$ cat config.mk
export PLATFORM = ihp-sg13g2
export DESIGN_NAME = fp_add_scheduler
export DESIGN_NICKNAME = d
export VERILOG_FILES = /design/src/rtl/fp8_pkg.sv /design/src/rtl/fp_add8_core.sv /design/src/rtl/fp_add_scheduler.sv
export SDC_FILE = /design/constraint.sdc
export NUM_CORES = 1
export LEC_CHECK = 0
export BUFFER_PORTS_ARGS = -buffer_cell sg13g2_buf_2
export CAP_MARGIN = 25
export CORE_MARGIN = 20
export CORE_UTILIZATION = 50
export CTS_CLUSTER_SIZE = 5
export DETAILED_ROUTE_END_ITERATION = 6
export PLACE_DENSITY = 0.71
export SETUP_SLACK_MARGIN = 0.1
export SLEW_MARGIN = 20
export SYNTH_ARGS = -nofsm -noshare
export SYNTH_HDL_FRONTEND = slang
export SYNTH_SLANG_ARGS = --single-unit
$ cat constraint.sdc
create_clock -name clk -period 2.5 [get_ports clk]
set_input_delay 0 -clock clk [delete_from_list [all_inputs] [get_ports clk]]
set_output_delay 0 -clock clk [all_outputs]
set_load 0.1 [all_outputs]
$ cat src/rtl/fp8_pkg.sv
// Shared definitions for the 8-bit {sign, exp[2:0], frac[3:0]} adder and its scheduler.
// Value encoding: (-1)^s x 1.frac x 2^(exp-BIAS).
package fp8_pkg;

    localparam int EXP_W  = 3;
    localparam int FRAC_W = 4;
    localparam int MAG_W  = 6;
    localparam int BIAS   = 3;

    localparam logic [7:0]       MAX_MAG = 8'h7F;
    localparam logic [EXP_W-1:0] EXP_MAX = '1;

    typedef enum logic [1:0] {
        IDLE = 2'd0,
        ADD  = 2'd1,
        NORM = 2'd2,
        DONE = 2'd3
    } state_t;

    function automatic logic [7:0] pack_fp(input logic s, input logic [EXP_W-1:0] e,
                                           input logic [FRAC_W-1:0] f);
        return {s, e, f};
    endfunction

endpackage

$ cat src/rtl/fp_add8_core.sv
// Combinational align-and-add: restores hidden bits, right-aligns the operand with the
// smaller exponent (truncating), and forms a signed sum as sign + 6-bit magnitude.
module fp_add8_core
    import fp8_pkg::*;
(
    input  logic [7:0]       a,
    input  logic [7:0]       b,
    output logic             sum_sign,
    output logic [EXP_W-1:0] sum_exp,
    output logic [MAG_W-1:0] sum_mag
);

    logic             sa;
    logic             sb;
    logic [EXP_W-1:0] ea;
    logic [EXP_W-1:0] eb;
    logic [FRAC_W:0]  ma;
    logic [FRAC_W:0]  mb;
    logic             a_big;
    logic             s_big;
    logic             s_sml;
    logic [EXP_W-1:0] e_big;
    logic [EXP_W-1:0] e_diff;
    logic [FRAC_W:0]  m_sml;
    logic [MAG_W-1:0] m_big6;
    logic [MAG_W-1:0] m_sh6;

    always_comb begin
        sa = a[7];
        sb = b[7];
        ea = a[6:4];
        eb = b[6:4];
        ma = {1'b1, a[3:0]};
        mb = {1'b1, b[3:0]};

        // Operand order is decided on exponent alone; mantissa ties are resolved below.
        a_big  = (ea >= eb);
        s_big  = a_big ? sa : sb;
        s_sml  = a_big ? sb : sa;
        e_big  = a_big ? ea : eb;
        e_diff = a_big ? (ea - eb) : (eb - ea);
        m_big6 = {1'b0, (a_big ? ma : mb)};
        m_sml  = a_big ? mb : ma;
        m_sh6  = {1'b0, (m_sml >> e_diff)};

        sum_exp = e_big;
        if (s_big == s_sml) begin
            sum_sign = s_big;
            sum_mag  = m_big6 + m_sh6;
        end else if (m_big6 >= m_sh6) begin
            sum_sign = s_big;
            sum_mag  = m_big6 - m_sh6;
        end else begin
            sum_sign = s_sml;
            sum_mag  = m_sh6 - m_big6;
        end
    end

endmodule

$ cat src/rtl/fp_add_scheduler.sv
// Two-requester round-robin front end feeding one fp8 adder, with a one-step-per-cycle
// normalizer and a held result register. Requests are taken only in IDLE.
module fp_add_scheduler
    import fp8_pkg::*;
(
    input  logic       clk,
    input  logic       reset,
    input  logic       req0_valid,
    input  logic [7:0] req0_a,
    input  logic [7:0] req0_b,
    output logic       req0_ready,
    input  logic       req1_valid,
    input  logic [7:0] req1_a,
    input  logic [7:0] req1_b,
    output logic       req1_ready,
    output logic       res_valid,
    input  logic       res_ready,
    output logic [7:0] res_data,
    output logic       res_id,
    output logic       res_zero,
    output logic       res_ovf,
    output logic       res_unf,
    output state_t     dbg_state
);

    // Handshake: a transfer happens on a rising edge where valid and ready are both 1.
    // Requester ready is combinational from state and grant; res_valid stays high with
    // stable data/id/flags until the edge on which res_ready is sampled high.

    state_t           state_q, state_d;
    logic             started_q, started_d;
    logic             last_q, last_d;
    logic [7:0]       a_q, a_d;
    logic [7:0]       b_q, b_d;
    logic             id_q, id_d;
    logic             sign_q, sign_d;
    logic [EXP_W-1:0] exp_q, exp_d;
    logic [MAG_W-1:0] mag_q, mag_d;
    logic             res_valid_q, res_valid_d;
    logic [7:0]       res_data_q, res_data_d;
    logic             res_id_q, res_id_d;
    logic             res_zero_q, res_zero_d;
    logic             res_ovf_q, res_ovf_d;
    logic             res_unf_q, res_unf_d;

    logic             grant0;
    logic             grant1;
    logic             core_sign;
    logic [EXP_W-1:0] core_exp;
    logic [MAG_W-1:0] core_mag;

    fp_add8_core u_core (
        .a        (a_q),
        .b        (b_q),
        .sum_sign (core_sign),
        .sum_exp  (core_exp),
        .sum_mag  (core_mag)
    );

    // last_q holds the index granted most recently; the other one wins a contention.
    always_comb begin
        grant0 = req0_valid & (~req1_valid | last_q);
        grant1 = req1_valid & (~req0_valid | ~last_q);
    end

    // started_q keeps both readies low while reset is applied and until the first edge after it.
    assign req0_ready = started_q & (state_q == IDLE) & grant0;
    assign req1_ready = started_q & (state_q == IDLE) & grant1;

    assign res_valid = res_valid_q;
    assign res_data  = res_data_q;
    assign res_id    = res_id_q;
    assign res_zero  = res_zero_q;
    assign res_ovf   = res_ovf_q;
    assign res_unf   = res_unf_q;
    assign dbg_state = state_q;

    always_comb begin
        state_d     = state_q;
        started_d   = 1'b1;
        last_d      = last_q;
        a_d         = a_q;
        b_d         = b_q;
        id_d        = id_q;
        sign_d      = sign_q;
        exp_d       = exp_q;
        mag_d       = mag_q;
        res_valid_d = res_valid_q;
        res_data_d  = res_data_q;
        res_id_d    = res_id_q;
        res_zero_d  = res_zero_q;
        res_ovf_d   = res_ovf_q;
        res_unf_d   = res_unf_q;

        case (state_q)
            IDLE: begin
                if (started_q && (grant0 || grant1)) begin
                    a_d     = grant1 ? req1_a : req0_a;
                    b_d     = grant1 ? req1_b : req0_b;
                    id_d    = grant1;
                    last_d  = grant1;
                    state_d = ADD;
                end
            end
            ADD: begin
                sign_d  = core_sign;
                exp_d   = core_exp;
                mag_d   = core_mag;
                state_d = NORM;
            end
            NORM: begin
                if (mag_q == '0) begin
                    res_data_d  = 8'h00;
                    res_zero_d  = 1'b1;
                    res_ovf_d   = 1'b0;
                    res_unf_d   = 1'b0;
                    res_id_d    = id_q;
                    res_valid_d = 1'b1;
                    state_d     = DONE;
                end else if (mag_q[5]) begin
                    if (exp_q == EXP_MAX) begin
                        res_data_d  = {sign_q, MAX_MAG[6:0]};
                        res_zero_d  = 1'b0;
                        res_ovf_d   = 1'b1;
                        res_unf_d   = 1'b0;
                        res_id_d    = id_q;
                        res_valid_d = 1'b1;
                        state_d     = DONE;
                    end else begin
                        mag_d = mag_q >> 1;
                        exp_d = exp_q + 3'd1;
                    end
                end else if (mag_q[5:4] == 2'b00) begin
                    // Below the smallest exponent the value flushes to zero.
                    if (exp_q == '0) begin
                        res_data_d  = 8'h00;
                        res_zero_d  = 1'b1;
                        res_ovf_d   = 1'b0;
                        res_unf_d   = 1'b1;
                        res_id_d    = id_q;
                        res_valid_d = 1'b1;
                        state_d     = DONE;
                    end else begin
                        mag_d = mag_q << 1;
                        exp_d = exp_q - 3'd1;
                    end
                end else begin
                    res_data_d  = pack_fp(sign_q, exp_q, mag_q[3:0]);
                    res_zero_d  = 1'b0;
                    res_ovf_d   = 1'b0;
                    res_unf_d   = 1'b0;
                    res_id_d    = id_q;
                    res_valid_d = 1'b1;
                    state_d     = DONE;
                end
            end
            DONE: begin
                if (res_ready) begin
                    res_valid_d = 1'b0;
                    state_d     = IDLE;
                end
            end
            default: state_d = IDLE;
        endcase
    end

    always_ff @(posedge clk or posedge reset) begin
        if (reset) begin
            state_q     <= IDLE;
            started_q   <= 1'b0;
            last_q      <= 1'b1;
            a_q         <= '0;
            b_q         <= '0;
            id_q        <= 1'b0;
            sign_q      <= 1'b0;
            exp_q       <= '0;
            mag_q       <= '0;
            res_valid_q <= 1'b0;
            res_data_q  <= '0;
            res_id_q    <= 1'b0;
            res_zero_q  <= 1'b0;
            res_ovf_q   <= 1'b0;
            res_unf_q   <= 1'b0;
        end else begin
            state_q     <= state_d;
            started_q   <= started_d;
            last_q      <= last_d;
            a_q         <= a_d;
            b_q         <= b_d;
            id_q        <= id_d;
            sign_q      <= sign_d;
            exp_q       <= exp_d;
            mag_q       <= mag_d;
            res_valid_q <= res_valid_d;
            res_data_q  <= res_data_d;
            res_id_q    <= res_id_d;
            res_zero_q  <= res_zero_d;
            res_ovf_q   <= res_ovf_d;
            res_unf_q   <= res_unf_d;
        end
    end

endmodule

$ cat ihp-sg13g2_excerpts/config.mk
# Some lines of ihp-sg13g2/config.mk
# A value set with ?= is a default, which the design's own settings replace.
export DONT_USE_CELLS += \
sg13g2_lgcp_1 \
sg13g2_sighold \
sg13g2_slgcp_1 \
sg13g2_dfrbp_2
export CORE_MARGIN ?= 17.5
export PLACE_DENSITY ?= 0.65
export MIN_ROUTING_LAYER    ?= Metal2
export MAX_ROUTING_LAYER    ?= Metal5
$ cat ihp-sg13g2_excerpts/tech.lef
# Some lines of ihp-sg13g2/lef/sg13g2_tech.lef
LAYER Metal2
  TYPE ROUTING ;
  DIRECTION VERTICAL ;
  PITCH 0.48 ;
  WIDTH 0.20 ;
END Metal2
LAYER Metal3
  TYPE ROUTING ;
  DIRECTION HORIZONTAL ;
  PITCH 0.42 ;
  WIDTH 0.20 ;
END Metal3
LAYER Metal4
  TYPE ROUTING ;
  DIRECTION VERTICAL ;
  PITCH 0.48 ;
  WIDTH 0.20 ;
END Metal4
LAYER Metal5
  TYPE ROUTING ;
  DIRECTION HORIZONTAL ;
  PITCH 0.42 ;
  WIDTH 0.20 ;
END Metal5
# Some lines of ihp-sg13g2/lef/sg13g2_stdcell.lef
SITE CoreSite
  CLASS CORE ;
  SIZE 0.48 BY 3.78 ;
END CoreSite
$ cat ihp-sg13g2_excerpts/setRC.tcl
# Some lines of ihp-sg13g2/setRC.tcl
# kohm/um and pF/um, for estimates until the routed wires are extracted.
set_layer_rc -layer Metal2 -resistance 2.53519E-03 -capacitance 1.69121E-04
set_layer_rc -layer Metal3 -resistance 1.54329E-03 -capacitance 1.82832E-04
set_layer_rc -layer Metal4 -resistance 6.31424E-04 -capacitance 1.66454E-04
set_layer_rc -layer Metal5 -resistance 6.84051E-04 -capacitance 8.57431E-05
set_wire_rc -signal -resistance 2.07259E-03 -capacitance 1.73072E-04
set_wire_rc -clock -resistance 2.48603E-03 -capacitance 1.44812E-04
$ cat ihp-sg13g2_excerpts/cells.lib
/* Excerpt of the cell library that the flow read, with its values unchanged. Cells: for some kinds
   of gate, the type with the most total area after synthesis of run 1. Some cells of the worst
   setup path after synthesis of run 1 are included. Some of that path's arcs have their delay
   table, with only the index points near the path's slews and loads. Of an arc's conditions, only
   those that set its delay on the path are kept. Further tables are examples, with their first few
   index points only. Everything else is left out. */
/* ihp-sg13g2/lib/sg13g2_stdcell_typ_1p20V_25C.lib */
library (sg13g2_stdcell_typ_1p20V_25C) {
  delay_model : table_lookup;
  capacitive_load_unit (1,pf);
  leakage_power_unit : "1pW";
  time_unit : "1ns";
  voltage_unit : "1V";
  nom_temperature : 25;
  nom_voltage : 1.2;
  operating_conditions (sg13g2_stdcell_typ_1p20V_25C) {
    process : 1;
    temperature : 25;
    voltage : 1.2;
  }
  lu_table_template (TIMING_DELAY_7x7ds1) {
    variable_1 : input_net_transition;
    variable_2 : total_output_net_capacitance;
  }
  power_lut_template (passive_POWER_7x1ds1) {
    variable_1 : input_transition_time;
  }
  cell (sg13g2_a21o_1) {
    area : 12.7008;
    pin (X) {
      direction : "output";
      function : "((A1*A2)+B1)";
      timing () {
        related_pin : "A2";
        timing_sense : positive_unate;
        timing_type : combinational;
        when : "!B1";
        cell_fall (TIMING_DELAY_7x7ds1) {
          index_1 ("0.0186, 0.0966");
          index_2 ("0.001, 0.0234");
          values ( \
            "0.100553, 0.165033", \
            "0.131804, 0.196942" \
          );
        }
      }
    }
    pin (A1) {
      direction : "input";
      capacitance : 0.00271758;
    }
    pin (A2) {
      direction : "input";
      capacitance : 0.00280734;
    }
    pin (B1) {
      direction : "input";
      capacitance : 0.00263163;
    }
  }
  cell (sg13g2_buf_16) {
    area : 45.36;
    pin (X) {
      direction : "output";
      function : "A";
      timing () {
        related_pin : "A";
        timing_sense : positive_unate;
        timing_type : combinational;
        cell_rise (TIMING_DELAY_7x7ds1) {
          index_1 ("0.0186, 0.0966, 0.174");
          index_2 ("0.001, 0.3744");
          values ( \
            "0.0559696, 0.129942", \
            "0.09361, 0.168776", \
            "0.118026, 0.195208" \
          );
        }
      }
    }
    pin (A) {
      direction : "input";
      capacitance : 0.0170499;
    }
  }
  cell (sg13g2_dfrbpq_1) {
    area : 48.9888;
    cell_leakage_power : 510.516;
    pin (Q) {
      direction : "output";
      function : "IQ";
      timing () {
        related_pin : "CLK";
        timing_sense : non_unate;
        timing_type : rising_edge;
        cell_rise (TIMING_DELAY_7x7ds1) {
          index_1 ("0.0186, 0.0966, 0.174");
          index_2 ("0.001, 0.0234, 0.039");
          values ( \
            "0.156312, 0.221556, 0.264872", \
            "0.193883, 0.259702, 0.303134", \
            "0.219552, 0.28525, 0.328671" \
          );
        }
      }
    }
    pin (CLK) {
      direction : "input";
      capacitance : 0.00276968;
      internal_power () {
        rise_power (passive_POWER_7x1ds1) {
          index_1 ("0.0186, 0.0966, 0.174");
          values ( \
            "0.0110468, 0.0106605, 0.0106869" \
          );
        }
      }
    }
    pin (D) {
      direction : "input";
      capacitance : 0.00141962;
    }
    pin (RESET_B) {
      direction : "input";
      capacitance : 0.00508666;
    }
    ff (IQ,IQN) {
      clear : "RESET_B'";
      clocked_on : "CLK";
      next_state : "D";
    }
  }
  cell (sg13g2_mux2_1) {
    area : 18.144;
    cell_leakage_power : 246.339;
    pin (X) {
      direction : "output";
      function : "(!S*A0)+(S*A1)";
      timing () {
        related_pin : "S";
        timing_sense : negative_unate;
        timing_type : combinational;
        when : "(A0 * !A1)";
        cell_fall (TIMING_DELAY_7x7ds1) {
          index_1 ("0.0186, 0.0966");
          index_2 ("0.001, 0.0234, 0.039");
          values ( \
            "0.138607, 0.204684, 0.240811", \
            "0.171992, 0.237997, 0.274246" \
          );
        }
      }
    }
    pin (A0) {
      direction : "input";
      capacitance : 0.00278055;
    }
    pin (A1) {
      direction : "input";
      capacitance : 0.00288461;
    }
    pin (S) {
      direction : "input";
      capacitance : 0.00505031;
    }
  }
  cell (sg13g2_nand2_1) {
    area : 7.2576;
    cell_leakage_power : 81.2456;
    pin (Y) {
      direction : "output";
      function : "!(A*B)";
    }
    pin (A) {
      direction : "input";
      capacitance : 0.00288593;
    }
    pin (B) {
      direction : "input";
      capacitance : 0.00297812;
    }
  }
  cell (sg13g2_nand3_1) {
    area : 9.072;
    pin (Y) {
      direction : "output";
      function : "!(A*B*C)";
      timing () {
        related_pin : "C";
        timing_sense : negative_unate;
        timing_type : combinational;
        cell_rise (TIMING_DELAY_7x7ds1) {
          index_1 ("0.0186, 0.0966");
          index_2 ("0.001, 0.0234, 0.039");
          values ( \
            "0.0313866, 0.0958941, 0.139441", \
            "0.0617536, 0.139592, 0.184045" \
          );
        }
      }
    }
    pin (A) {
      direction : "input";
      capacitance : 0.00287977;
    }
    pin (B) {
      direction : "input";
      capacitance : 0.00300949;
    }
    pin (C) {
      direction : "input";
      capacitance : 0.00297917;
    }
  }
  cell (sg13g2_nor3_2) {
    area : 16.3296;
    pin (Y) {
      direction : "output";
      function : "!(A+B+C)";
      timing () {
        related_pin : "A";
        timing_sense : negative_unate;
        timing_type : combinational;
        cell_rise (TIMING_DELAY_7x7ds1) {
          index_1 ("0.0186, 0.0966");
          index_2 ("0.001, 0.0468, 0.078");
          values ( \
            "0.0698204, 0.274513, 0.411829", \
            "0.0948904, 0.301871, 0.439684" \
          );
        }
      }
    }
    pin (A) {
      direction : "input";
      capacitance : 0.00575969;
    }
    pin (B) {
      direction : "input";
      capacitance : 0.0057518;
    }
    pin (C) {
      direction : "input";
      capacitance : 0.00557185;
    }
  }
  cell (sg13g2_o21ai_1) {
    area : 9.072;
    pin (Y) {
      direction : "output";
      function : "!((A1+A2)*B1)";
      timing () {
        related_pin : "A2";
        timing_sense : negative_unate;
        timing_type : combinational;
        cell_rise (TIMING_DELAY_7x7ds1) {
          index_1 ("0.0186, 0.0966");
          index_2 ("0.001, 0.0234");
          values ( \
            "0.0584838, 0.216364", \
            "0.0878974, 0.251992" \
          );
        }
      }
    }
    pin (A1) {
      direction : "input";
      capacitance : 0.00337155;
    }
    pin (A2) {
      direction : "input";
      capacitance : 0.0033406;
    }
    pin (B1) {
      direction : "input";
      capacitance : 0.00320963;
    }
  }
}
Word-level counts from Yosys, hierarchy flattened
Index checks and enable logic that the tools add are counted.
{ "classes": {"muxes": 58, "eq_ne": 15, "n_reduce_logical": 14, "addsub": 7, "order_cmp": 2, "n_bitwise": 10, "shift": 1} }
{ "ops": {"columns": ["cell", "count"], "rows": [
  ["two-way mux 8 bit", 7],
  ["two-way mux 6 bit", 7],
  ["two-way mux 1 bit", 24],
  ["two-way mux 3 bit", 7],
  ["two-way mux 2 bit", 7],
  ["case mux 6 bit (2 select lines)", 1],
  ["subtractor 5 x 5 -> 6 bit", 2],
  ["inequality test 3 bit, second input constant", 3],
  ["two-way mux 4 bit", 2],
  ["case mux 2 bit (4 select lines)", 1],
  ["AND reduction 4 bit", 2],
  ["adder 5 x 5 -> 6 bit", 1],
  ["logical NOT 6 bit", 1],
  ["case mux 3 bit (2 select lines)", 1],
  ["subtractor 3 bit", 2],
  ["AND 1 bit", 5],
  ["greater-or-equal comparator 5 bit", 1],
  ["inequality test 5 bit, second input constant", 1],
  ["AND reduction 5 bit", 1],
  ["right shift 5 x 3 -> 5 bit", 1],
  ["== test 2 bit, second input constant", 2],
  ["logical NOT 2 bit", 2],
  ["inequality test 2 bit, second input constant", 2],
  ["inequality test 4 x 3 -> 1 bit, second input constant", 1],
  ["18 further kinds", 23]
]} }
{ "totals": {"out_inout_bits": 17, "in_bits": 37, "register_bits": 44} }

Longest topological paths before layout
Gate-level depths: netlist of run 1.
{ "logic_depth": {"ltp_word": 7, "depth_mapped": 15, "depth_no_buf": 11} }

Cells and area by module
A second synthesis of run 1 with hierarchy kept.
{ "hier_totals": {"hier_cells": 397, "area_unflattened_um2": 5659.6} }
{ "by_module_without_submodules": {"columns": ["module", "seq_area_each_um2", "cells_each", "instances", "area_each_um2"], "rows": [
  ["fp_add_scheduler", 2155.5, 219, 1, 3783.8],
  ["fp_add8_core", 0.0, 178, 1, 1875.9]
]} }

Worst setup path after synthesis of run 1
Ideal clock, no wire load.
{ "synth_timing": {"kind": "flip-flop to flip-flop", "from": "register a_q[6]", "to": "register mag_q[4]", "setup_ns": 0.119, "setup_slack_ns": 0.485, "synth_period_minus_slack_ns": 2.015, "t_arrival_ns": 1.896, "path_stages_with_launch": 14, "cell_sequence": "dfrbpq_1 > buf_16 > nor2b_2 > mux2_1 > a21o_1 > buf_8 > a21oi_2 > mux2_2 > nor3_2 > a221oi_1 > o21ai_1 > a21oi_2 > or4_1 > nand3_1"} }
{ "synth_between": {"elab_chain_cells": 7} }
{ "synth_lines": {"columns": ["element", "line", "source"], "rows": [
  ["start, declared", "fp_add_scheduler.sv:33", "logic [7:0] a_q, a_d;"],
  ["start signal, assigned", "fp_add_scheduler.sv:172", "a_q <= '0;"],
  ["start signal, assigned", "fp_add_scheduler.sv:188", "a_q <= a_d;"],
  ["subtractor 3 bit or greater-or-equal comparator 3 bit (tied branches)", "fp_add8_core.sv:41, fp_add8_core.sv:37", null],
  ["two-way mux 3 bit or two-way mux 4 bit (tied branches)", "fp_add8_core.sv:41, fp_add8_core.sv:43", null],
  ["right shift 5 x 3 -> 5 bit", "fp_add8_core.sv:44", "m_sh6 = {1'b0, (m_sml >> e_diff)};"],
  ["subtractor 5 x 5 -> 6 bit (tied with other cells)", "fp_add8_core.sv:55", "sum_mag = m_sh6 - m_big6;"],
  ["two-way mux 6 bit", "fp_add8_core.sv:50", "end else if (m_big6 >= m_sh6) begin"],
  ["two-way mux 6 bit *", "fp_add8_core.sv:47", "if (s_big == s_sml) begin"],
  ["case mux 6 bit (2 select lines) *", "fp_add_scheduler.sv:95", "case (state_q)"],
  ["end signal, assigned", "fp_add_scheduler.sv:193", "mag_q <= mag_d;"],
  ["end, declared", "fp_add_scheduler.sv:38", "logic [MAG_W-1:0] mag_q, mag_d;"]
]} }
Mark *: on every way between the ends. The rest lies on a longest branch, timed or not.
A chain may end at the register's enable or synchronous reset.

Worst setup path after layout of run 1
{ "layout_timing": {"from": "register b_q[6]", "to": "register mag_q[2]"} }
{ "layout_between": {"elab_chain_cells": 7} }
{ "layout_lines": {"columns": ["element", "line", "source"], "rows": [
  ["start, declared", "fp_add_scheduler.sv:34", "logic [7:0] b_q, b_d;"],
  ["start signal, assigned", "fp_add_scheduler.sv:173", "b_q <= '0;"],
  ["start signal, assigned", "fp_add_scheduler.sv:189", "b_q <= b_d;"],
  ["subtractor 3 bit or greater-or-equal comparator 3 bit (tied branches)", "fp_add8_core.sv:41, fp_add8_core.sv:37", null],
  ["two-way mux 3 bit or two-way mux 4 bit (tied branches)", "fp_add8_core.sv:41, fp_add8_core.sv:43", null],
  ["right shift 5 x 3 -> 5 bit", "fp_add8_core.sv:44", null],
  ["subtractor 5 x 5 -> 6 bit (tied with other cells)", "fp_add8_core.sv:55", null],
  ["two-way mux 6 bit", "fp_add8_core.sv:50", null],
  ["two-way mux 6 bit *", "fp_add8_core.sv:47", null],
  ["case mux 6 bit (2 select lines) *", "fp_add_scheduler.sv:95", null]
]} }
Marked as above.

The excerpt's cells in the synthesized netlist of run 1
{ "synth_cell_usage": {"columns": ["lib_cell", "count", "total_area_um2"], "rows": [
  ["dfrbpq_1", 44, 2155.5],
  ["mux2_1", 23, 417.3],
  ["nand2_1", 45, 326.6],
  ["o21ai_1", 36, 326.6],
  ["nand3_1", 31, 281.2],
  ["a21o_1", 13, 165.1],
  ["buf_16", 3, 136.1],
  ["nor3_2", 2, 32.7],
  ["types not in the excerpt (35)", 267, 2788.3],
  ["total", 464, 6629.4]
]} }

Slew, load and delay along the worst setup path after synthesis of run 1
Ideal clock, no wire load.
{ "synth_path_start": {"kind": "flip-flop to flip-flop", "launch_clk_at_ns": 0.0000} }
{ "synth_arcs": {"columns": ["lib_cell", "pins", "edges", "input_transition_ns", "fanout", "output_load_pF", "arc_delay_ns", "out_arrival_ns"], "rows": [
  ["dfrbpq_1", "CLK -> Q", "rise -> rise", 0.0000, 1, 0.0173, 0.1948, 0.1948],
  ["buf_16", "A -> X", "rise -> rise", 0.0798, 7, 0.0226, 0.0899, 0.2847],
  ["nor2b_2", "B_N -> Y", "rise -> rise", 0.0225, 2, 0.0080, 0.1012, 0.3859],
  ["mux2_1", "S -> X", "rise -> fall", 0.0577, 1, 0.0028, 0.1605, 0.5464],
  ["a21o_1", "A2 -> X", "fall -> fall", 0.0349, 1, 0.0084, 0.1285, 0.6749],
  ["buf_8", "A -> X", "fall -> fall", 0.0436, 5, 0.0168, 0.0806, 0.7555],
  ["a21oi_2", "A1 -> Y", "fall -> rise", 0.0228, 4, 0.0204, 0.1016, 0.8571],
  ["mux2_2", "S -> X", "rise -> fall", 0.1125, 4, 0.0200, 0.2305, 1.0876],
  ["nor3_2", "A -> Y", "fall -> rise", 0.0620, 6, 0.0209, 0.1733, 1.2609],
  ["a221oi_1", "B2 -> Y", "rise -> fall", 0.1725, 2, 0.0063, 0.1269, 1.3877],
  ["o21ai_1", "A2 -> Y", "fall -> rise", 0.0930, 2, 0.0116, 0.1639, 1.5516],
  ["a21oi_2", "A1 -> Y", "rise -> fall", 0.1548, 3, 0.0088, 0.0980, 1.6496],
  ["or4_1", "B -> X", "fall -> fall", 0.0674, 1, 0.0029, 0.2052, 1.8548],
  ["nand3_1", "C -> Y", "fall -> rise", 0.0417, 1, 0.0014, 0.0416, 1.8964]
]} }
{ "synth_path_end": {"t_arrival_ns": 1.8964, "t_required_ns": 2.3810, "setup_slack_ns": 0.4846} }

==> results by group, run 1 <==
Outcome
  – Outcome: finished clean

Layout
  – Fin nets: between 500 and 600
  – Area growth syn-to-layout: 9.82%
  – Layout cell share with drive strength beyond 1: between 10% and 20%
  – Final Cell Area: roughly 0.0073 mm²
  – Diode count: 0

Routing
  – Total iterations of the first detailed-routing run: 4
  – DRT antenna net count: 0
  – Initial drt markers: roughly 210
  – Via count: roughly 3,600
  – Wire length on Metal2: around 6.8 mm
  – Metal3 wire len: about 6 mm
  – DR WL Metal4: about 570 µm
  – DRC: 0
  – Routed Wire Length: ~13 mm
  – Vias per Instance: approximately 6.6
  – Wire length per cell: 24.7 µm

Synthesis
  – Cells taking the most area after synthesis: dfrbpq_1 (33%), mux2_1 (6.3%), nand2_1 (4.9%), o21ai_1 (4.9%), a21oi_1 (4.7%)
  – Top-area cell type share of the netlist area: around 33%
  – Netlist cell types: 43
  – Cells after Synth: 464
  – XOR/XNOR share of the synthesized area: under 10%
  – Register bit total from synthesis: 44
  – Largest family of logic cells by synthesized area: simple AND/OR/NAND/NOR gates
  – Mapped Nets: approximately 500
  – Compound-cell area share of the yosys netlist: between 10% and 20%
  – Mapped cell area: 0.00663 mm²
  – Syn Area/Cell: approximately 14 µm²
  – Simple-gate share of the synthesized area: about 29%
  – Post-synth top area cell: dfrbpq_1
  – Warnings, synthesis: 1
  – Mux cell area share after synthesis: under 10%
  – Ys flop type: dfrbpq_1
  – Seq/Total Area, Yosys: about a third

GRT
  – Antenna violations before repair: 0
  – Metal3 usage: 11.9%
  – Metal2 Usage GRT: between 10% and 20%
  – Pin count of the biggest net entering global routing: 9
  – First-pass GRT wire length: 21.5 mm
  – Global route overflow: 0
  – Metal4 Use GR: less than 1%
  – All-Layer GR Usage: 7.63%
  – Vias in the first global route: between 3,000 and 4,000
  – GR peak layer: Metal2

Floorplanning
  – Starting Density: 52.7%
  – Core Area: around 0.013 mm²
  – Standard-cell rows: 29
  – Tapcell Cnt: 0
  – Die area: ~0.024 mm²
  – Die X: about 160 µm
  – # IOs: between 50 and 60
  – Die Y: 155 µm

Job
  – Max cap viols: 0

CTS
  – CTS buffer count: 9
  – Clock tree buffer depth: 2
  – Clock Latency Late Sink: about 0.23 ns
  – Root buf cell: buf_4
  – Clock transition at path regs: about 0.050 ns
  – H-tree Lvls: 3
  – CTS Sinks: between 40 and 50
  – TritonCTS clock tree: built

Worst setup path
  – WP buf/inv: 1
  – Peak fanout along the critical path: 7
  – CP required: 2.61 ns
  – CP peak stage delay: around 0.24 ns
  – Critical path capture point type: flop
  – Slowest library cell on the worst path: mux2_2
  – Worst path top cell family by delay: simple AND/OR/NAND/NOR gates
  – Cell breakdown of the critical path: buf_1, nor2b_2, and3_1, nor4_2, a21oi_2, mux2_2, nor4_2, or3_1, a21oi_1, a21o_1, or4_1, nand4_1
  – Most common cell on crit path: nor4_2
  – Setup crit start kind: flop
  – WP data arrival: around 2.3 ns
  – WS Path Type: reg2reg

Timing
  – Worst-margin pin slew: roughly 0.48 ns
  – Final min period: ~2.2 ns
  – Slew HR: approximately 81%
  – Max-slew violations: 0
  – Max-fanout violation count: 0
  – Fmax: ~0.45 GHz
  – Tcrit/Tclk final: between 80 and 90%
  – Unrepaired setup endpoints after global routing: no
  – Setup TNS: 0 ns
  – Worst Clk Skew: 0.00930 ns
  – Setup violations, final: 0
  – Final hold vios: 0

Place
  – Routability cong.: roughly 0.56
  – DP HPWL: roughly 11 mm
  – Placed Area: between 0.006 and 0.007 mm²
  – I/O Buffers: 53

Worst hold path
  – Worst min path class: in2reg
[metrics by stage]
| step | hold slack (ns) | worst slack [ns] | utilization (%) | instances |
|---|---|---|---|---|
| after floorplan | 0.113 | 0.485 | - | 464 |
| after global placement | 0.183 | 0.305 | 54.0 | 508 |
| after detailed placement | 0.187 | 0.223 | 54.0 | 508 |
| after CTS | 0.00196 | 0.209 | 57.4 | 538 |
| after global routing | 0.0351 | 0.116 | 57.9 | 543 |
| final | 0.0539 | 0.268 | 57.9 | 543 |
[cell type report]
cell class,count,area [µm²]
sequential,44,2160
inverter,21,114
clock buffer,9,131
fill,703,5290
multi-input combinational,357,3800
timing repair buffer,107,1050
clock inverter,4,21.8
tie,1,7.26
[synthesized netlist by cell type (all sizes together) (12+ instances only)]
library cell	number
a21o	13
a21oi	41
a22oi	12
buf	41
dfrbpq	44
inv	21
mux2	28
nand2	47
nand2b	15
nand3	31
nor2	41
nor3	15
o21ai	36
[cells in the final DEF, fill, tap and decap left out, types with 18 or more instances in the layout]
cell           Yosys  routed
o21ai_1           36      36
dfrbpq_1          44      44
buf_2              4      57
nand3_1           31      31
mux2_1            23      23
inv_1             21      25
a21oi_1           34      34
nand2_1           45      45
dlygate4sd3_1      0      18
buf_1             21      31
nor2_1            40      39
[cells by family after synthesis]
group                     count (synthesis)
DFF                                      44
xor gates and xnor gates                  9
buffers and inverters                    62
AOI/OAI and AO/OA                       113
and+or+nand+nor                         206
muxes                                    29
other                                     1
[registers in the layout (all words and copies together) (netlist names), 2 cells and up]
register and flops:
mag_q 6, b_q 8, dbg_state 2, res_data 8, a_q 8, exp_q 3
[routing by layer]
| layer | vias up | share of wire (%) |
|---|---|---|
| Metal5 | - | 0.037 |
| Metal4 | 2 | 4.3 |
| Metal3 | 121 | 45 |
| Metal2 | 1631 | 51 |
| Metal1 | 1812 | - |
[worst reg2reg max path, stage by stage (launching register included)]
cell	delay, ns
dfrbpq_1	0.23
buf_1	0.16
nor2b_2	0.19
and3_1	0.17
nor4_2	0.06
a21oi_2	0.14
mux2_2	0.25
nor4_2	0.21
or3_1	0.22
a21oi_1	0.09
a21o_1	0.14
or4_1	0.21
nand4_1	0.05
[repair_timing]
| action | CTS | global route |
|---|---|---|
| setup buffers | 0 | 4 |
| hold endpoints to repair | 9 | 1 |
| hold buffers | 17 | 1 |
| gates resized for setup | 0 | 4 |
| endpoints found under the setup margin | 0 | 6 |
[final timing paths]
check	from	end	slack (ns)	cells after the start
min	req0_a[5]	a_q[5]	0.05	4
min in group asynchronous	reset	res_valid	0.39	3
max in group asynchronous	reset	sign_q	1.29	6
min reg2reg	res_unf	res_unf	0.30	2
max	b_q[6]	mag_q[2]	0.27	12
max reg2reg	b_q[6]	mag_q[2]	0.27	12
Power of run 1 is left out: the tool's default activity adds up to more than one toggle a clock period on the data nets, which glitch-free logic cannot reach.
==> run 2: changes to the inputs <==
CORE_UTILIZATION = 35   (was 50)
PLACE_DENSITY = unset   (was 0.71)
==> results by group, run 2 (synthesis gave the netlist of run 1 again) <==
Worst setup path
  – WP data arrival: 2.40 ns (was 2.34 ns)
  – CP required: 2.59 ns (was 2.61 ns)
  – WS Path Type: reg2reg (unchanged)
  – Peak fanout along the critical path: 7 (unchanged)
  – Setup crit start kind: flop (unchanged)
  – Critical path capture point type: flop (unchanged)

Floorplanning
  – Die area: 0.0316 mm² (was 0.0241 mm²)
  – # IOs: 54 (unchanged)
  – Die X: 178 µm (was 155 µm)
  – Tapcell Cnt: 0 (unchanged)
  – Core Area: 0.0182 mm² (was 0.0126 mm²)
  – Die Y: 178 µm (was 155 µm)
  – Standard-cell rows: 35 (was 29)
  – Starting Density: 36.5% (was 52.7%)

Routing
  – Routed Wire Length: 13.6 mm (was 13.4 mm)
  – Via count: 3,557 (was 3,566)
  – Total iterations of the first detailed-routing run: 4 (unchanged)
  – Metal3 wire len: 6.05 mm (was 6.01 mm)
  – DR WL Metal4: 549 µm (was 573 µm)
  – DRT antenna net count: 0 (unchanged)
  – DRC: 0 (unchanged)
  – Wire length on Metal2: 7.03 mm (was 6.85 mm)
  – Vias per Instance: 6.46 (was 6.57)
  – Wire length per cell: 24.7 µm (about the same)
  – Initial drt markers: 210 (was 213)

GRT
  – All-Layer GR Usage: 5.90% (was 7.63%)
  – Vias in the first global route: 3,608 (was 3,502)
  – Pin count of the biggest net entering global routing: 9 (unchanged)
  – First-pass GRT wire length: 22.0 mm (was 21.5 mm)
  – Global route overflow: 0 (unchanged)
  – Antenna violations before repair: 0 (unchanged)

Place
  – Placed cells: 509 (was 508)
  – Routability cong.: 0.542 (was 0.559)
  – I/O Buffers: 53 (unchanged)
  – DP HPWL: 10.7 mm (was 10.5 mm)

CTS
  – CTS buffer count: 9 (unchanged)
  – CTS Sinks: 44 (unchanged)
  – H-tree Lvls: 3 (unchanged)
  – TritonCTS clock tree: built (unchanged)
  – Clock transition at path regs: 0.05 ns (about the same)
  – Clock tree buffer depth: 2 (unchanged)
  – Root buf cell: buf_4 (unchanged)
  – Clock Latency Late Sink: 0.23 ns (about the same)

Timing
  – Unrepaired setup endpoints after global routing: yes (was no)
  – Slew HR: 86.2% (was 80.7%)
  – Final min period: 2.32 ns (was 2.23 ns)
  – Worst-margin pin slew: 0.347 ns (was 0.483 ns)
  – Max-slew violations: 0 (unchanged)
  – Tcrit/Tclk final: 92.6% (was 89.3%)
  – Setup TNS: 0 ns (unchanged)
  – Max-fanout violation count: 0 (unchanged)
  – Hold_ws: 0.0503 ns (was 0.0539 ns)
  – Worst Clk Skew: 0.00672 ns (was 0.00930 ns)
  – Final hold vios: 0 (unchanged)
  – Fmax: 0.432 GHz (was 0.448 GHz)
  – Setup violations, final: 0 (unchanged)

Worst hold path
  – Worst min path class: in2async (was in2reg)

Layout
  – Area growth syn-to-layout: 10.6% (was 9.82%)
  – Diode count: 0 (unchanged)
  – FILL cells: 1,147 (was 703)
  – Layout cell share with drive strength beyond 1: 18.0% (about the same)
  – Fin nets: 586 (was 578)
  – Most frequent cells in the layout: buf_2 (57), nand2_1 (44), dfrbpq_1 (43) (was buf_2 (57), nand2_1 (45), dfrbpq_1 (44))
  – Post-route non-filler standard cell count: 551 (was 543)
  – Commonest non-fill, non-tap cell in the layout: buf_2 (unchanged)
  – Core Util, Final: 40.4% (was 57.9%)

Job
  – Max cap viols: 0 (unchanged)

Outcome
  – Outcome: finished clean (unchanged)
-- run 2: what timing repair did --
item | in CTS | in global routing
setup endpoints to repair | 0 | 6
hold buffers | 16 | 1
resized for setup | 0 | 7
endpoints found under the hold margin | 8 | 1
setup buffers | 0 | 12
-- run 2: through the flow --
| stage | worst slack [ns] | cell area, µm² |
|---|---|---|
| detailed placement | 0.155 | 6790 |
| global placement | 0.265 | 6790 |
| finish | 0.184 | 7330 |
| floorplan | 0.485 | 6630 |
| global route | 0.0641 | 7330 |
| CTS | 0.130 | 7200 |
-- run 2: final cells by class --
cell class,instances,area [µm²],area share [%]
multi-input cells,357,3810,51.9
flip-flops and latches,44,2160,29.4
repair buffers,115,1090,14.9
clock buffers,9,131,1.78
inverters,21,114,1.56
clock inverters,4,21.8,0.297
tie cells,1,7.26,0.0990
-- run 2: critical path: stages (launching register included) --
cell	delay, ns
dfrbpq_1	0.24
buf_1	0.13
nor2b_2	0.12
a221oi_1	0.32
buf_1	0.15
a21o_1	0.18
a221oi_1	0.13
a22oi_1	0.17
and2_1	0.18
nand4_1	0.18
a21oi_2	0.11
or4_1	0.13
nand4_1	0.12
-- run 2: path summary, 6_finish.rpt --
kind	start	to	slack [ns]	cells past startpoint
max	b_q[6]	mag_q[2]	0.18	12
min	reset	res_valid	0.05	2
max reg2reg	b_q[6]	mag_q[2]	0.18	12
min reg2reg	res_unf	res_unf	0.30	2
max in group asynchronous	reset	res_data[7]	1.64	5
min in group clk	req0_a[2]	a_q[2]	0.05	4
-- run 2: layer usage --
layer	track usage (%)	up-vias	share of wire, %
Metal1	-	1823	-
Metal2	14.9	1632	52
Metal3	9.30	100	44
Metal4	0	2	4.0
Metal5	0	-	0.015
Power of run 2 is left out for the same reason.
==> run 3: changes to the inputs <==
CTS_BUF_LIST = sg13g2_buf_4   (was unset)
REMOVE_ABC_BUFFERS = 1   (was unset)
==> results by group, run 3 (synthesis gave the netlist of run 1 again) <==
Worst setup path
  – Peak fanout along the critical path: 7 (unchanged)
  – WS Path Type: reg2reg (unchanged)
  – Critical path capture point type: flop (unchanged)
  – CP required: 2.62 ns (was 2.59 ns)
  – WP data arrival: 2.37 ns (was 2.40 ns)
  – R2R cell count: 12 (unchanged)
  – Setup crit start kind: flop (unchanged)

CTS
  – Clock transition at path regs: 0.05 ns (about the same)
  – Root buf cell: buf_4 (unchanged)
  – CTS buffer count: 9 (unchanged)
  – Clock tree buffer depth: 2 (unchanged)
  – H-tree Lvls: 3 (unchanged)
  – Clock Latency Late Sink: 0.23 ns (about the same)
  – TritonCTS clock tree: built (unchanged)
  – CTS Sinks: 44 (unchanged)

GRT
  – Pin count of the biggest net entering global routing: 9 (unchanged)
  – Global route overflow: 0 (unchanged)
  – Vias in the first global route: 3,449 (was 3,608)
  – All-Layer GR Usage: 5.78% (was 5.90%)
  – First-pass GRT wire length: 21.2 mm (was 22.0 mm)
  – Antenna violations before repair: 0 (unchanged)

Timing
  – Final hold vios: 0 (unchanged)
  – Fmax: 0.443 GHz (was 0.432 GHz)
  – Worst-margin pin slew: 0.357 ns (was 0.347 ns)
  – Setup violations, final: 0 (unchanged)
  – Final min period: 2.26 ns (was 2.32 ns)
  – Max-fanout violation count: 0 (unchanged)
  – Setup TNS: 0 ns (unchanged)
  – Worst Clk Skew: 0.00982 ns (was 0.00672 ns)
  – Tcrit/Tclk final: 90.3% (was 92.6%)
  – Max-slew violations: 0 (unchanged)
  – Slew HR: 85.8% (was 86.2%)
  – Unrepaired setup endpoints after global routing: yes (unchanged)

Floorplanning
  – Die Y: 178 µm (unchanged)
  – Starting Density: 36.5% (unchanged)
  – Die area: 0.0316 mm² (unchanged)
  – Standard-cell rows: 35 (unchanged)
  – Die X: 178 µm (unchanged)
  – # IOs: 54 (unchanged)
  – Core Area: 0.0182 mm² (unchanged)
  – Tapcell Cnt: 0 (unchanged)

Layout
  – FILL cells: 1,153 (was 1,147)
  – Core Util, Final: 39.9% (was 40.4%)
  – Fin nets: 576 (was 586)
  – Diode count: 0 (unchanged)
  – Layout cell share with drive strength beyond 1: 17.4% (was 18.0%)
  – Seq. cell area: 0.00216 mm² (about the same)
  – Most frequent cells in the layout: buf_2 (55), nand2_1 (45), dfrbpq_1 (44) (was buf_2 (57), nand2_1 (44), dfrbpq_1 (43))
  – Final Cell Area: 0.00724 mm² (was 0.00733 mm²)
  – Area growth syn-to-layout: 9.25% (was 10.6%)
  – Post-route non-filler standard cell count: 541 (was 551)
  – Multi-input gate area: 0.00380 mm² (was 0.00381 mm²)
  – Commonest non-fill, non-tap cell in the layout: buf_2 (unchanged)

Routing
  – Via count: 3,504 (was 3,557)
  – Wire length per cell: 24.6 µm (was 24.7 µm)
  – Total iterations of the first detailed-routing run: 4 (unchanged)
  – DRT antenna net count: 0 (unchanged)
  – Vias per Instance: 6.48 (was 6.46)
  – Initial drt markers: 179 (was 210)
  – Routed Wire Length: 13.3 mm (was 13.6 mm)
  – DRC: 0 (unchanged)

Place
  – Placed Area: 0.00679 mm² (about the same)
  – Routability cong.: 0.545 (was 0.542)
  – I/O Buffers: 53 (unchanged)
  – DP HPWL: 10.6 mm (was 10.7 mm)
  – Placed cells: 509 (unchanged)

Outcome
  – Outcome: finished clean (unchanged)

Worst hold path
  – Worst min path class: in2async (unchanged)

Job
  – Max cap viols: 0 (unchanged)
run 3: cell types whose count changed in the layout (fill, tap and decap cells not counted), sizes merged:
| cell | previous run | this run |
|---|---|---|
| buf | 107 | 97 |
run 3: worst max-delay path: stages, from the launching register on:
cell      delay, ns
dfrbpq_1       0.23
buf_1          0.15
nor2b_2        0.08
mux2_1         0.17
a21o_1         0.17
a21oi_2        0.16
mux2_2         0.25
nor3_2         0.21
a221oi_1       0.16
o21ai_1        0.20
a21oi_2        0.11
or4_1          0.21
nand3_1        0.04
run 3: area by class of cell:
cell class              instances  share of cell area, %
clock inverters                 4                  0.301
repair buffers                105                   14.0
flip-flops and latches         44                   29.8
clock buffers                   9                   1.80
multi-input cells             357                   52.4
tie cells                       1                  0.100
inverters                      21                   1.58
run 3: worst paths after layout:
kind | endpoint | startpoint | slack, ns
worst max register to register | mag_q[4] | a_q[4] | 0.24
max in group asynchronous | sign_q | reset | 1.92
worst min register to register | res_data[6] | res_data[6] | 0.31
min in group clk | b_q[7] | req0_b[7] | 0.06
worst max-delay path | mag_q[4] | a_q[4] | 0.24
worst min-delay path | a_q[1] | reset | 0.04
run 3: per-layer routing:
| layer | global-route usage [%] | wire length [µm] | up-vias |
|---|---|---|---|
| Metal1 | - | - | 1808 |
| Metal3 | 9.19 | 5820 | 110 |
| Metal4 | 0.0435 | 544 | 0 |
| Metal5 | 0 | 0 | - |
| Metal2 | 14.5 | 6960 | 1586 |
run 3: metrics by stage:
| step | hold WS (ns) | worst slack [ns] |
|---|---|---|
| 2_1_floorplan | 0.113 | 0.276 |
| 3_3_place_gp | 0.181 | 0.299 |
| 3_5_place_dp | 0.185 | 0.233 |
| 4_1_cts | 0.0420 | 0.218 |
| 5_1_grt | 0.0385 | 0.0638 |
| 6_report | 0.0450 | 0.244 |
run 3: repair_timing:
action | 4_1_cts | 5_1_grt
hold buffers | 17 | 0
hold endpoints to repair | 9 | 0
resized for setup | 0 | 1
setup buffers | 0 | 2
setup endpoints to repair | 0 | 6
Power of run 3 is left out for the same reason.
